--- config.mk ---
export PLATFORM = asap7
export DESIGN_NAME = regfile_write_arbiter
export DESIGN_NICKNAME = d
export VERILOG_FILES = /design/src/rtl/regfile_write_arbiter.sv
export SDC_FILE = /design/constraint.sdc
export NUM_CORES = 1
export LEC_CHECK = 0
export ABC_AREA = 1
export BUFFER_PORTS_ARGS = -buffer_cell BUFx2_ASAP7_75t_R
export CAP_MARGIN = 20
export CORE_MARGIN = 0.5
export CORE_UTILIZATION = 52
export CORNER = TC
export DETAILED_ROUTE_END_ITERATION = 10
export GPL_TIMING_DRIVEN = 0
export HOLD_SLACK_MARGIN = 5.0
export PLACE_DENSITY = 0.76
export SETUP_SLACK_MARGIN = 2.0
export SLEW_MARGIN = 20
export SYNTH_ARGS = -nofsm -noshare
export SYNTH_HDL_FRONTEND = slang
export SYNTH_SLANG_ARGS = --single-unit
--- constraint.sdc ---
# times in ps, capacitances in fF
create_clock -name clock -period 475 [get_ports clock]
set_input_delay 71.25 -clock clock [delete_from_list [all_inputs] [get_ports clock]]
set_output_delay 71.25 -clock clock [all_outputs]
set_load 1 [all_outputs]
--- src/rtl/regfile_write_arbiter.sv ---
// Register file write arbiter.
// Three requesters each own a one-entry holding buffer. One buffered write is
// drained to the register file array per cycle, chosen by round-robin or
// fixed priority. Acceptance is blocked whenever it could reorder writes to
// the same register, so at most one buffered entry exists per register.
module regfile_write_arbiter #(
    parameter bit DROP_R0    = 1'b1,
    parameter bit FIXED_PRIO = 1'b0
) (
    input  logic        clock,
    input  logic        reset,
    input  logic [2:0]  req_valid,
    output logic [2:0]  req_ready,
    input  logic [4:0]  req_wnum0,
    input  logic [4:0]  req_wnum1,
    input  logic [4:0]  req_wnum2,
    input  logic [31:0] req_wdata0,
    input  logic [31:0] req_wdata1,
    input  logic [31:0] req_wdata2,
    output logic        rf_write,
    output logic [4:0]  rf_wnum,
    output logic [31:0] rf_wdata,
    output logic [31:0] pending_mask,
    output logic [1:0]  grant_id
);

    // Requester inputs gathered into arrays so the per-requester logic can loop.
    logic [4:0]  req_wnum  [3];
    logic [31:0] req_wdata [3];

    assign req_wnum[0]  = req_wnum0;
    assign req_wnum[1]  = req_wnum1;
    assign req_wnum[2]  = req_wnum2;
    assign req_wdata[0] = req_wdata0;
    assign req_wdata[1] = req_wdata1;
    assign req_wdata[2] = req_wdata2;

    // Holding buffers and round-robin pointer.
    logic [2:0]  buf_valid_q, buf_valid_d;
    logic [4:0]  buf_wnum_q  [3];
    logic [4:0]  buf_wnum_d  [3];
    logic [31:0] buf_wdata_q [3];
    logic [31:0] buf_wdata_d [3];
    logic [1:0]  last_grant_q, last_grant_d;

    logic        grant_valid;
    logic [1:0]  grant_idx;
    logic [2:0]  drain;
    logic [1:0]  rr_start;
    logic [2:0]  rr_sum;
    logic [2:0]  xfer;

    // Select at most one valid buffer to drain this cycle.
    always_comb begin
        grant_valid = 1'b0;
        grant_idx   = 2'd3;
        rr_start    = (last_grant_q == 2'd2) ? 2'd0 : last_grant_q + 2'd1;
        rr_sum      = 3'd0;
        if (FIXED_PRIO) begin
            // Descending scan: the last hit is the lowest index.
            for (int i = 2; i >= 0; i--) begin
                if (buf_valid_q[i]) begin
                    grant_valid = 1'b1;
                    grant_idx   = 2'(i);
                end
            end
        end else begin
            // Descending offset scan: the last hit is nearest to rr_start.
            for (int k = 2; k >= 0; k--) begin
                rr_sum = {1'b0, rr_start} + 3'(k);
                if (rr_sum >= 3'd3) begin
                    rr_sum = rr_sum - 3'd3;
                end
                if (buf_valid_q[rr_sum[1:0]]) begin
                    grant_valid = 1'b1;
                    grant_idx   = rr_sum[1:0];
                end
            end
        end
    end

    // One-hot view of the buffer being drained.
    always_comb begin
        drain = 3'b000;
        for (int i = 0; i < 3; i++) begin
            if (grant_valid && (grant_idx == 2'(i))) begin
                drain[i] = 1'b1;
            end
        end
    end

    // Drive the array write port straight from the granted buffer.
    always_comb begin
        rf_write = grant_valid;
        rf_wnum  = 5'd0;
        rf_wdata = 32'd0;
        grant_id = grant_idx;
        for (int i = 0; i < 3; i++) begin
            if (drain[i]) begin
                rf_wnum  = buf_wnum_q[i];
                rf_wdata = buf_wdata_q[i];
            end
        end
    end

    // Acceptance: free slot, no pending write to the same register elsewhere,
    // and no lower-index requester racing for the same register this cycle.
    always_comb begin
        req_ready = 3'b000;
        for (int i = 0; i < 3; i++) begin
            logic slot_free;
            logic conflict;
            slot_free = ~buf_valid_q[i] | drain[i];
            conflict  = 1'b0;
            for (int j = 0; j < 3; j++) begin
                if ((j != i) && buf_valid_q[j] && !drain[j] &&
                    (buf_wnum_q[j] == req_wnum[i])) begin
                    conflict = 1'b1;
                end
                if ((j < i) && req_valid[j] && (req_wnum[j] == req_wnum[i])) begin
                    conflict = 1'b1;
                end
            end
            req_ready[i] = reset & slot_free & ~conflict;
        end
    end

    assign xfer = req_valid & req_ready;

    // Outstanding-register view of the buffer contents.
    always_comb begin
        pending_mask = 32'd0;
        for (int i = 0; i < 3; i++) begin
            if (buf_valid_q[i]) begin
                pending_mask = pending_mask | (32'd1 << buf_wnum_q[i]);
            end
        end
    end

    // Next buffer state: a refill wins over a drain on the same edge.
    always_comb begin
        buf_valid_d  = buf_valid_q;
        last_grant_d = grant_valid ? grant_idx : last_grant_q;
        for (int i = 0; i < 3; i++) begin
            buf_wnum_d[i]  = buf_wnum_q[i];
            buf_wdata_d[i] = buf_wdata_q[i];
            if (xfer[i]) begin
                // Writes to r0 complete the handshake but are never buffered.
                if (DROP_R0 && (req_wnum[i] == 5'd0)) begin
                    buf_valid_d[i] = 1'b0;
                end else begin
                    buf_valid_d[i] = 1'b1;
                    buf_wnum_d[i]  = req_wnum[i];
                    buf_wdata_d[i] = req_wdata[i];
                end
            end else if (drain[i]) begin
                buf_valid_d[i] = 1'b0;
            end
        end
    end

    // State registers; last_grant resets to 2 so requester 0 is favoured first.
    always_ff @(posedge clock or negedge reset) begin
        if (!reset) begin
            buf_valid_q  <= 3'b000;
            last_grant_q <= 2'd2;
            for (int i = 0; i < 3; i++) begin
                buf_wnum_q[i]  <= 5'd0;
                buf_wdata_q[i] <= 32'd0;
            end
        end else begin
            buf_valid_q  <= buf_valid_d;
            last_grant_q <= last_grant_d;
            for (int i = 0; i < 3; i++) begin
                buf_wnum_q[i]  <= buf_wnum_d[i];
                buf_wdata_q[i] <= buf_wdata_d[i];
            end
        end
    end

endmodule
**Word level (Yosys, flattened, before mapping)**

Cells that the tools add are included.

- Bits in registers: 116
- Bits of input ports: 116
- Output and inout port bits: 75
- Word-level logic and storage cells: 132

- $add $sub $neg: 6
- Magnitude comparators: 6
- Equality and inequality tests: 12
- Shift-type cells: 3
- Muxes and demuxes: 46
- Bitwise operators: 21
- Reductions and logical operators: 28

Operators with widths:

| cell | number |
|---|---|
| 32-bit two-way mux | 6 |
| 1-bit by 5-bit << shifter with 32-bit output, first input constant | 3 |
| 32-bit OR | 2 |
| 5-bit equality test | 9 |
| 1-bit two-way mux | 27 |
| 1-bit logical AND | 15 |
| 5-bit logical NOT | 3 |
| 5-bit two-way mux | 3 |
| 2-bit two-way mux | 7 |
| 2-bit by 3-bit < comparator with 1-bit output, second input constant | 3 |
| 1-bit inverter | 9 |
| 1-bit bitwise AND | 6 |
| 1-bit binary-select mux with 2-bit select | 3 |
| 3-bit by 2-bit >= comparator with 1-bit output, second input constant | 2 |
| 2-bit AND reduction | 3 |
| 2-bit nonzero test | 3 |
| 2-bit subtractor, second input constant | 3 |
| 2-bit equality test, second input constant | 2 |
| 2-bit by 1-bit adder with 3-bit output, second input constant | 1 |
| 2-bit by 2-bit adder with 3-bit output, second input constant | 1 |
| 3-bit bitwise AND | 1 |
| 1-bit logical NOT | 3 |
| 1-bit OR | 3 |
| 2-bit by 1-bit adder with 2-bit output, second input constant | 1 |
| other kinds (3) | 3 |

**Depth between registers and ports, before layout**

Gate-level depths: netlist (run 1).

- Word-level depth: 24
- Mapped depth: 14

**Least setup slack after synthesis (run 1)**

OpenSTA, ideal clock, no wires.

- Path kind: register to register
- Start point: register last_grant_q[1]
- End point: register buf_wdata_q[71] in the netlist's numbering
- Setup time: 21.1 ps
- Arrival: 381.4 ps
- Required time: 453.9 ps
- Slack: 72.5 ps
- Stages on the path, launching flop included: 13
- Clock period less this slack: 402.5 ps
- Path through: DFFASRHQNx1 -> INVx2 -> NAND2x1 -> OAI21x1 -> NOR2x2 -> NAND2x1 -> OAI21x1 -> OAI21x1 -> AND2x4 -> NAND3x2 -> BUFx12f -> NOR3x1 -> NOR2x2

- Longest elaborated chain between the ends: 22
- Elaborated cells on any way between the ends: 49
- Classes of those cells: add/sub (6); order compare (3); eq/ne (3); mux (21); bitwise (5); reduce/logical (11)

Ends and longest elaborated chain:

| item | RTL line | text |
|---|---|---|
| start, declared | 44 | `logic [1:0] last_grant_q, last_grant_d;` |
| start signal, assigned | 173 | `last_grant_q <= last_grant_d;` |
| 2-bit by 1-bit adder with 2-bit output / 2-bit equality test (equally long branches) | 57 | `rr_start = (last_grant_q == 2'd2) ? 2'd0 : last_grant_q + 2'd1;` |
| 2-bit two-way mux (*) | 57 |  |
| 2-bit by 2-bit adder with 3-bit output | 70 | `rr_sum = {1'b0, rr_start} + 3'(k);` |
| 3-bit by 2-bit >= comparator with 1-bit output / 2-bit subtractor (equally long branches) | 71, 72 |  |
| 2-bit two-way mux | 71 | `if (rr_sum >= 3'd3) begin` |
| 1-bit binary-select mux with 2-bit select | 74 | `if (buf_valid_q[rr_sum[1:0]]) begin` |
| 1-bit two-way mux (implied by the code) | 74 |  |
| 2-bit two-way mux (3 in series) | 74 |  |
| (+2 left out) | -- |  |
| 1-bit two-way mux | 86 | `if (grant_valid && (grant_idx == 2'(i))) begin` |
| 1-bit logical NOT | 116 | `if ((j != i) && buf_valid_q[j] && !drain[j] &&` |
| 1-bit logical AND (2 in series) | 116 |  |
| 1-bit two-way mux (2 in series) | 116 |  |
| 1-bit inverter | 124 | `req_ready[i] = reset & slot_free & ~conflict;` |
| 1-bit bitwise AND (*) | 124 |  |
| 3-bit bitwise AND (*) | 128 | `assign xfer = req_valid & req_ready;` |
| 2-bit AND reduction (no line) (*) | -- |  |
| end signal, assigned by index | 176 | `buf_wdata_q[i] <= buf_wdata_d[i];` |
| end, declared | 42 | `logic [31:0] buf_wdata_q [3];` |

Every way passes the cells marked *; elsewhere a longest branch is shown, timed or not. The select of a mux whose other input is x is not followed.
A chain may end at the register's enable or synchronous reset.

**Worst setup path in the final report (run 1)**

- Start point: register last_grant_q[1]
- End point: output rf_wdata[1]

- Longest elaborated chain between the ends: 16
- Elaborated cells on any way between the ends: 38
- Classes of those cells: add/sub (6); order compare (3); eq/ne (3); mux (22); reduce/logical (4)

Ends and longest elaborated chain:

| item | RTL line | text |
|---|---|---|
| 2-bit by 1-bit adder with 2-bit output / 2-bit equality test (equally long branches) | 57 |  |
| 2-bit two-way mux (*) | 57 |  |
| 2-bit by 2-bit adder with 3-bit output | 70 |  |
| 3-bit by 2-bit >= comparator with 1-bit output / 2-bit subtractor (equally long branches) | 71, 72 |  |
| 2-bit two-way mux | 71 |  |
| 1-bit binary-select mux with 2-bit select | 74 |  |
| 1-bit two-way mux (implied by the code) | 74 |  |
| 2-bit two-way mux (3 in series) | 74 |  |
| 2-bit logical NOT | 86 |  |
| 1-bit logical AND | 86 |  |
| 1-bit two-way mux | 86 |  |
| 32-bit two-way mux (2 in series) | 99 | `if (drain[i]) begin` |
| 32-bit two-way mux (*) | 99 |  |
| end, declared | 22 | `output logic [31:0] rf_wdata,` |

Marks and branches as above.

==> flow_summary.ini, run 1 <==
[sta]
rsz0062_at_grt = yes
maxSlewViolCount = 0
worstMarginPinSlew_ps = 124
final-setup-viol-count = 37
skew_ps = 6.37
fin_crit_ps = 498
fmax_ghz = 2.01
period_share_pct = 105
slew_headroom_pct = 61.4
hold_ws_ps = 8.23
setup_ws_ps = -22.8
hold_violations = 0

[place]
hpwlAfterDp_mm = 2.82
place_inst = 1472
port-buffer-count = 178
routabilityCongestion = 0.583

[min_path]
min_to = buf_wdata_q[49]
min_path_type = in -> reg
worstHoldStart = req_wdata1[17]
min_path_cells = 3

[layout]
instances_no_fill = 1538
drive_above_1_share_pct = 32.5
antenna_cells = 0
fillers = 1407
area_growth_pct = 22.4
nets = 1520

[die]
core_sq_um = 272
die_height_um = 17.6
dieArea_sq_um = 309
boundaryPins = 191
initial_core_util_pct = 52.6
std_cell_rows = 61
die_w_um = 17.6

[global_route]
grt_max_degree = 47
grt-ovfl-total = 0
grt_pass1_vias = 10697
grt_pass1_wl_mm = 5.72
grt_usage_pct = 15.0

[synthesis]
ys_top_cells_by_count = 144 x INVx1, 116 x DFFASRHQNx1, 97 x AND5x1
synth.avg_cell_area_sq_um = 0.136
yosys.cell_count.top_type = INVx1
synth_top_area_share_pct = 30.7
synthFlopType = DFFASRHQNx1
syn_inst = 1055
synth_top_cell_by_area = DFFASRHQNx1
synth_area_leaders = DFFASRHQNx1 31%, AND5x1 7.9%, NAND3x1 7.8%
syn_area_sq_um = 143
ys_seq_area_share_pct = 30.7
ys_seq_elements = 116
yosysUniqueCellTypes = 37
yosys_warnings = 1
synthArstFlopShare_pct = 100

[power]
power_frac_seq_pct = 19.1
switching_share_pct = 44.3
switchingPower_w = 0.00124
p_leak_nw = 130
p_int_w = 0.00155
combinationalPowerShare_pct = 68.9
power.density_nw_per_um2 = 15900
design_power_total_w = 0.00279
vdd_drop_max_mv = 8.25
p_clk_share_pct = 12.0

[drt]
wl_m4_um = 540
drc = 0
wl_m2_mm = 1.23
ant_nets = 0
firstDrtPassIters = 4
routed_via_density = 7.68
drt-initial-drc-count = 201
num_vias = 11816
wl_mm = 3.83
wl_per_cell_um = 2.49
wl_m3_mm = 1.98

[clocking]
clk_pin_slew_ps = 16
cts-htree-levels = 4
clock-sinks = 116
clk_path_buf_depth = 2
cts-root-buf = BUFx4
worstSkewPairLatency_ps = 84
cts_inserted_buffers = 17
cts_tree = built

[job]
max-cap-violations = 0

[critical_path]
rr_startpoint = last_grant_q[1]
critPathMaxFanout = 7
rr_worst_depth = 15
worstSetupPathType = reg -> out
cp_data_arrival_time_ps = 427
r2r_end = buf_wdata_q[73]
end_kind = primary output
startpoint_type = flop
ff2ff_setup_slack_ps = 16
required_ps = 404

[status]
violations = negative setup slack
outcome = complete, but fails checks
worst max path at each step:
stage | to | slack (ps) | cells after the start | startpoint
6_report | rf_wdata[1] | -23 | 11 | last_grant_q[1]
5_1_grt | rf_wdata[13] | -37 | 11 | last_grant_q[1]
4_1_cts | rf_wdata[2] | -14 | 11 | last_grant_q[1]
3_5_place_dp | rf_wdata[2] | 3 | 11 | last_grant_q[1]
3_3_place_gp | buf_wdata_q[22] | -113 | 9 | reset
2_1_floorplan | buf_wdata_q[71] | 72 | 12 | last_grant_q[1]
flip-flops by register name (all words and copies together) (netlist names):
| signal | cells |
|---|---|
| buf_wdata_q | 96 |
| buf_wnum_q | 15 |
| buf_valid_q | 3 |
| last_grant_q | 2 |
layer usage:
| layer | up-vias | GRT usage [%] |
|---|---|---|
| M6 | 0 | 0 |
| M5 | 2 | 2.52 |
| M4 | 134 | 3.74 |
| M1 | 4246 | - |
| M7 | - | 0 |
| M2 | 6324 | 34.9 |
| M3 | 1110 | 32.0 |
worst max-delay path, stage by stage (launching register included):
cell         delay (ps)
DFFASRHQNx1          62
BUFx3                30
NAND2x2              19
OAI21x1              20
NOR2x2               21
NAND2x1              12
OAI21x1              28
NOR2x2               33
BUFx3                33
AO32x1               32
AO21x1               26
BUFx3                20
kinds of logic after synthesis:
logic type	after synthesis	share of synthesized area [%]
other cells	1	0.0306
compound gates	218	17.1
buf+inv	260	12.0
xor+xnor	36	4.04
flops	116	30.7
simple gates	424	36.1
power groups by stage:
stage               registers (W)  clock network [W]  logic [W]
floorplan                0.000536                  0    0.00127
global placement         0.000542                  0    0.00170
detailed placement       0.000544                  0    0.00172
CTS                      0.000533           0.000335    0.00187
global route             0.000538           0.000345    0.00199
finish                   0.000532           0.000336    0.00192
layout make-up:
class | count | area, sq um | share of cell area, %
clock inverter | 5 | 0.408 | 0.233
inverter | 149 | 6.60 | 3.77
multi-input combinational | 678 | 82.1 | 46.9
tap | 122 | 3.56 | 2.03
clock buffer | 26 | 4.88 | 2.79
buffer | 111 | 11.1 | 6.32
tie | 116 | 5.07 | 2.90
sequential | 116 | 44.0 | 25.1
timing repair buffer | 215 | 17.4 | 9.93
per-stage QoR:
step	setup WS [ps]	cell area [sq um]	utilization (%)	setup TNS, ps
4_1_cts	-14.2	174	63.9	-344
2_1_floorplan	72.5	148	-	0
3_3_place_gp	-113	165	60.5	-9608
3_5_place_dp	2.64	166	60.8	0
6_report	-22.8	175	64.3	-694
5_1_grt	-36.6	175	64.3	-1253
cells in the final DEF, fill, tap and decap left out, types with 41 or more instances in the layout:
| cell | instances |
|---|---|
| OAI21x1 | 90 |
| AO21x1 | 41 |
| BUFx2 | 227 |
| INVx1 | 144 |
| DFFASRHQNx1 | 116 |
| NAND2x1 | 80 |
| TIEHIx1 | 116 |
| NAND3x1 | 70 |
| BUFx3 | 67 |
| AND5x1 | 97 |
repair_timing:
action,CTS,global route
gates cloned,1,1
pin swaps,9,9
hold buffers,1,1
resized for setup,52,6
setup buffers,19,12
endpoints found under the hold margin,29,2
endpoints found under the setup margin,42,40
No activity file was read; power rests on OpenSTA's default activity.
==> inputs of run 2 (changes only) <==
- BUFFER_PORTS_ARGS: -buffer_cell BUFx2_ASAP7_75t_R -> unset
- DONT_BUFFER_PORTS: unset -> 1
- PLACE_DENSITY: 0.76 -> 0.7
- clock period: 475 -> 530 ps (I/O delays scaled with it)
==> flow_summary.ini, run 2 (synthesized netlist as in run 1, its figures left out) <==
[status]
outcome = complete, but fails checks
violations = negative hold slack

[power]
combinationalPowerShare_pct = 65.3
power.density_nw_per_um2 = 13500
p_leak_nw = 116
switching_share_pct = 47.7
power_frac_seq_pct = 21.5
p_clk_share_pct = 13.2
switchingPower_w = 0.00106
p_int_w = 0.00116
vdd_drop_max_mv = 6.07

[die]
boundaryPins = 191
die_w_um = 17.6
die_height_um = 17.6
initial_core_util_pct = 52.6
dieArea_sq_um = 309
core_sq_um = 272
std_cell_rows = 61

[sta]
period_share_pct = 96.7
fin_crit_ps = 513
worstMarginPinSlew_ps = 246
hold_violations = 2
hold_ws_ps = -3.04
final-setup-viol-count = 0
fmax_ghz = 1.95
skew_ps = 9.52
maxSlewViolCount = 0
slew_headroom_pct = 23.0
final.setup.tns_ps = 0
rsz0062_at_grt = no

[clocking]
clk_path_buf_depth = 2
cts_inserted_buffers = 17
cts-htree-levels = 4
cts_tree = built
worstSkewPairLatency_ps = 87
cts-root-buf = BUFx4
clock-sinks = 116
clk_pin_slew_ps = 16

[drt]
routed_via_density = 8.03
wl_per_cell_um = 2.72
wl_m3_mm = 1.96
wl_m2_mm = 1.29
firstDrtPassIters = 4
ant_nets = 0
highest_layer = M5
drc = 0
num_vias = 11500
wl_m4_um = 541
wl_mm = 3.90
drt-initial-drc-count = 351

[min_path]
min_path_type = in -> async

[global_route]
grt_max_degree = 117
grt_pass1_wl_mm = 5.69
grt_usage_pct = 15.2
grt-ovfl-total = 0
grt_pass1_vias = 10003

[critical_path]
startpoint_type = flop
path_buf_inv = 2
ff2ff_setup_slack_ps = 65
end_kind = primary output
worstSetupPathType = reg -> out
crit_family = compound AO/OA/AOI/OAI gates
slowest_delay_ps = 77
required_ps = 451
cp_data_arrival_time_ps = 433
crit_path_cell_trace = BUFx6f, NAND2x2, OAI21x1, NOR2x2, NAND2x1, OAI21x1, NOR2x2, BUFx3, AO32x1, AO21x1
critPathMaxFanout = 10
slowest_stage = DFFASRHQNx1

[layout]
final_common_cell = BUFx2
utilization_pct = 60.8
area_growth_pct = 15.6
regMostFlops = buf_wdata_q
antenna_cells = 0
largest_reg_flops = 96
largest_registers = buf_wdata_q x96, buf_wnum_q x15, buf_valid_q x3
nets = 1414
final_cell_mix = 175 x BUFx2, 144 x INVx1, 116 x DFFASRHQNx1, 116 x TIEHIx1, 97 x AND5x1
fillers = 1470
drive_above_1_share_pct = 26.8

[place]
port-buffer-count = 0
routabilityCongestion = 0.567
hpwlAfterDp_mm = 2.74

[job]
max-cap-violations = 0
==> run 2: cell count changes in the layout (fill, tap and decap cells not counted), sizes merged <==
cell / previous run / this run
INV: 154 / 158
BUF: 352 / 243
==> run 2: power by group through the flow <==
stage	clock network, W	logic, W	registers, W
final	0.000294	0.00145	0.000477
after global routing	0.000303	0.00150	0.000482
after CTS	0.000294	0.00141	0.000478
after detailed placement	0	0.00136	0.000486
after global placement	0	0.00135	0.000484
after floorplan	0	0.00114	0.000480
==> run 2: area by class of cell <==
cell class	instances	area, sq um	area share (%)
Multi-Input combinational cell	678	82.0	49.6
Sequential cell	116	44.0	26.6
Buffer	111	10.8	6.53
Timing Repair Buffer	109	8.27	5.00
Inverter	149	6.59	3.99
Tie cell	116	5.07	3.07
Clock buffer	23	4.30	2.60
Tap cell	122	3.56	2.15
Clock inverter	9	0.816	0.494
==> run 2: repair_timing <==
item,CTS,global route
setup endpoints to repair,30,30
pin swaps,1,2
hold buffers,97,1
hold endpoints to repair,212,1
setup buffers,6,5
==> run 2: path summary, 6_finish.rpt <==
check / from / cells past startpoint / end
setup / recovery: last_grant_q[1] / 10 / rf_wdata[2]
hold / removal: reset / 1 / buf_wdata_q[17]
setup reg to reg: last_grant_q[1] / 13 / buf_wdata_q[73]
hold reg to reg: buf_wdata_q[5] / 3 / buf_wdata_q[5]
max in group asynchronous: reset / 1 / last_grant_q[1]
min in group clock: req_wnum0[0] / 2 / buf_wnum_q[10]
==> run 2: stage by stage <==
| step | hold WS, ps | cells | instance area, sq um | power [W] | worst slack, ps |
|---|---|---|---|---|---|
| detailed placement | 62.3 | 1292 | 152 | 0.00185 | 70.1 |
| global route | 5.61 | 1433 | 165 | 0.00229 | 4.15 |
| floorplan | 52.8 | 1170 | 148 | 0.00162 | 124 |
| CTS | 5.12 | 1427 | 165 | 0.00218 | 3.08 |
| global placement | 62.6 | 1292 | 152 | 0.00183 | 71.4 |
| finish | -3.04 | 1433 | 165 | 0.00222 | 17.3 |
==> run 2: layer usage <==
metal  up-vias  track usage, %
M1        4034               -
M2        6299            34.9
M3        1025            31.2
M4         142            4.74
M5           0            3.31
M6           0               0
M7           -               0
==> inputs of run 3 (changes only) <==
- CTS_BUF_LIST: unset -> BUFx16f_ASAP7_75t_R
==> flow_summary.ini, run 3 (synthesized netlist as in run 1, its figures left out) <==
[die]
boundaryPins = 191
initial_core_util_pct = 52.6
dieArea_sq_um = 309
die_height_um = 17.6
die_w_um = 17.6
core_sq_um = 272
std_cell_rows = 61

[layout]
final_common_cell = INVx1
fillers = 1456
seq_area_sq_um = 44.0
antenna_cells = 0
multi_input_area_sq_um = 81.9
drive_above_1_share_pct = 20.3
utilization_pct = 58.4
final_cell_mix = 146 x INVx1, 116 x DFFASRHQNx1, 116 x TIEHIx1, 97 x AND5x1, 90 x OAI21x1
regMostFlops = buf_wdata_q
largest_registers = buf_wdata_q x96, buf_wnum_q x15, buf_valid_q x3
nets = 1310
area_growth_pct = 11.0
largest_reg_flops = 96

[sta]
rsz0062_at_grt = no
period_share_pct = 97.7
skew_ps = 11.8
fmax_ghz = 1.93
final-setup-viol-count = 0
maxSlewViolCount = 0
worstMarginPinSlew_ps = 163
final.setup.tns_ps = 0
fin_crit_ps = 518
slew_headroom_pct = 49.0
hold_violations = 0

[critical_path]
crit_start = last_grant_q[0]
rr_worst_depth = 13
startpoint_type = flop
r2r_end = buf_wdata_q[20]
end_kind = primary output
rr_startpoint = last_grant_q[1]
required_ps = 451
cp_data_arrival_time_ps = 438
ff2ff_setup_slack_ps = 69
endpoint = rf_wdata[5]
worstSetupPathType = reg -> out
critPathMaxFanout = 10

[place]
routabilityCongestion = 0.567
hpwlAfterDp_mm = 2.74
port-buffer-count = 0

[power]
switching_share_pct = 47.3
p_int_w = 0.00118
vdd_drop_max_mv = 6.69
switchingPower_w = 0.00106
power_frac_seq_pct = 21.4
combinationalPowerShare_pct = 62.2
p_clk_share_pct = 16.4
power.density_nw_per_um2 = 14100
p_leak_nw = 111

[global_route]
grt_pass1_wl_mm = 5.55
grt-ovfl-total = 0
grt_usage_pct = 15.0
grt_pass1_vias = 9437
grt_max_degree = 92

[clocking]
cts-root-buf = BUFx16f
worstSkewPairLatency_ps = 65
clk_pin_slew_ps = 13
clock-sinks = 116
cts-htree-levels = 4
cts_tree = built
cts_inserted_buffers = 17
clk_path_buf_depth = 2

[min_path]
min_path_type = in -> reg

[drt]
drc = 0
ant_nets = 0
firstDrtPassIters = 4
wl_per_cell_um = 2.87
drt-initial-drc-count = 334
num_vias = 10966
routed_via_density = 8.25
wl_mm = 3.82

[status]
outcome = finished clean

[job]
max-cap-violations = 0
[run 3: layer usage]
metal | global-route usage [%] | up-vias | wire length [um]
M5 | 4.61 | 2 | 160
M7 | 0 | - | 0
M3 | 29.6 | 1003 | 1850
M6 | 0 | 0 | 0
M1 | - | 3826 | -
M2 | 33.9 | 5976 | 1250
M4 | 5.49 | 159 | 556
[run 3: layout make-up]
type | instances | share of cell area, %
multi-input cells | 678 | 51.6
flip-flops and latches | 116 | 27.7
plain buffers | 111 | 6.68
inverters | 149 | 4.15
clock buffers | 17 | 3.43
tie cells | 116 | 3.19
well taps | 122 | 2.24
clock inverters | 15 | 0.716
repair buffers | 5 | 0.321
[run 3: through the flow]
step,hold slack [ps],instance area (sq um),cells,total power [W],setup WS (ps)
after global routing,19.5,159,1329,0.00231,2.49
after CTS,18.4,159,1326,0.00222,14.3
after global placement,62.6,152,1292,0.00183,71.4
after floorplan,52.8,148,1170,0.00162,124
final,18.3,159,1329,0.00225,12.1
after detailed placement,62.3,152,1292,0.00185,70.1
[run 3: power by group through the flow]
stage               logic [W]  clock network, W  registers [W]
floorplan             0.00114                 0       0.000480
global placement      0.00135                 0       0.000484
detailed placement    0.00136                 0       0.000486
CTS                   0.00137          0.000367       0.000482
global route          0.00145          0.000377       0.000487
finish                0.00140          0.000367       0.000481
[run 3: timing repair]
item                                    CTS  global route
cloned                                    0             0
endpoints found under the setup margin    1             1
hold endpoints to repair                 91             0
setup buffers                             0             3
hold buffers                              2             0
pin swaps                                 0             1
[run 3: how the worst min path moves through the flow]
stage	from	endpoint	slack, ps	cells past startpoint
6_report	req_wdata1[6]	buf_wdata_q[38]	18	2
2_1_floorplan	reset	last_grant_q[1]	53	0
5_1_grt	req_wdata0[10]	buf_wdata_q[74]	20	2
3_5_place_dp	reset	buf_wdata_q[18]	62	0
4_1_cts	req_wdata1[6]	buf_wdata_q[38]	18	2
3_3_place_gp	reset	buf_wdata_q[16]	63	0
[run 3: worst max-delay path: stages (launching register included)]
cell and delay, ps:
DFFASRHQNx1 76, INVx2 21, NAND2x1 24, OAI21x1 30, NOR2x2 24, NAND2x1 17
OAI21x1 26, BUFx2 43, BUFx2 43, AO32x1 40, AO21x1 26
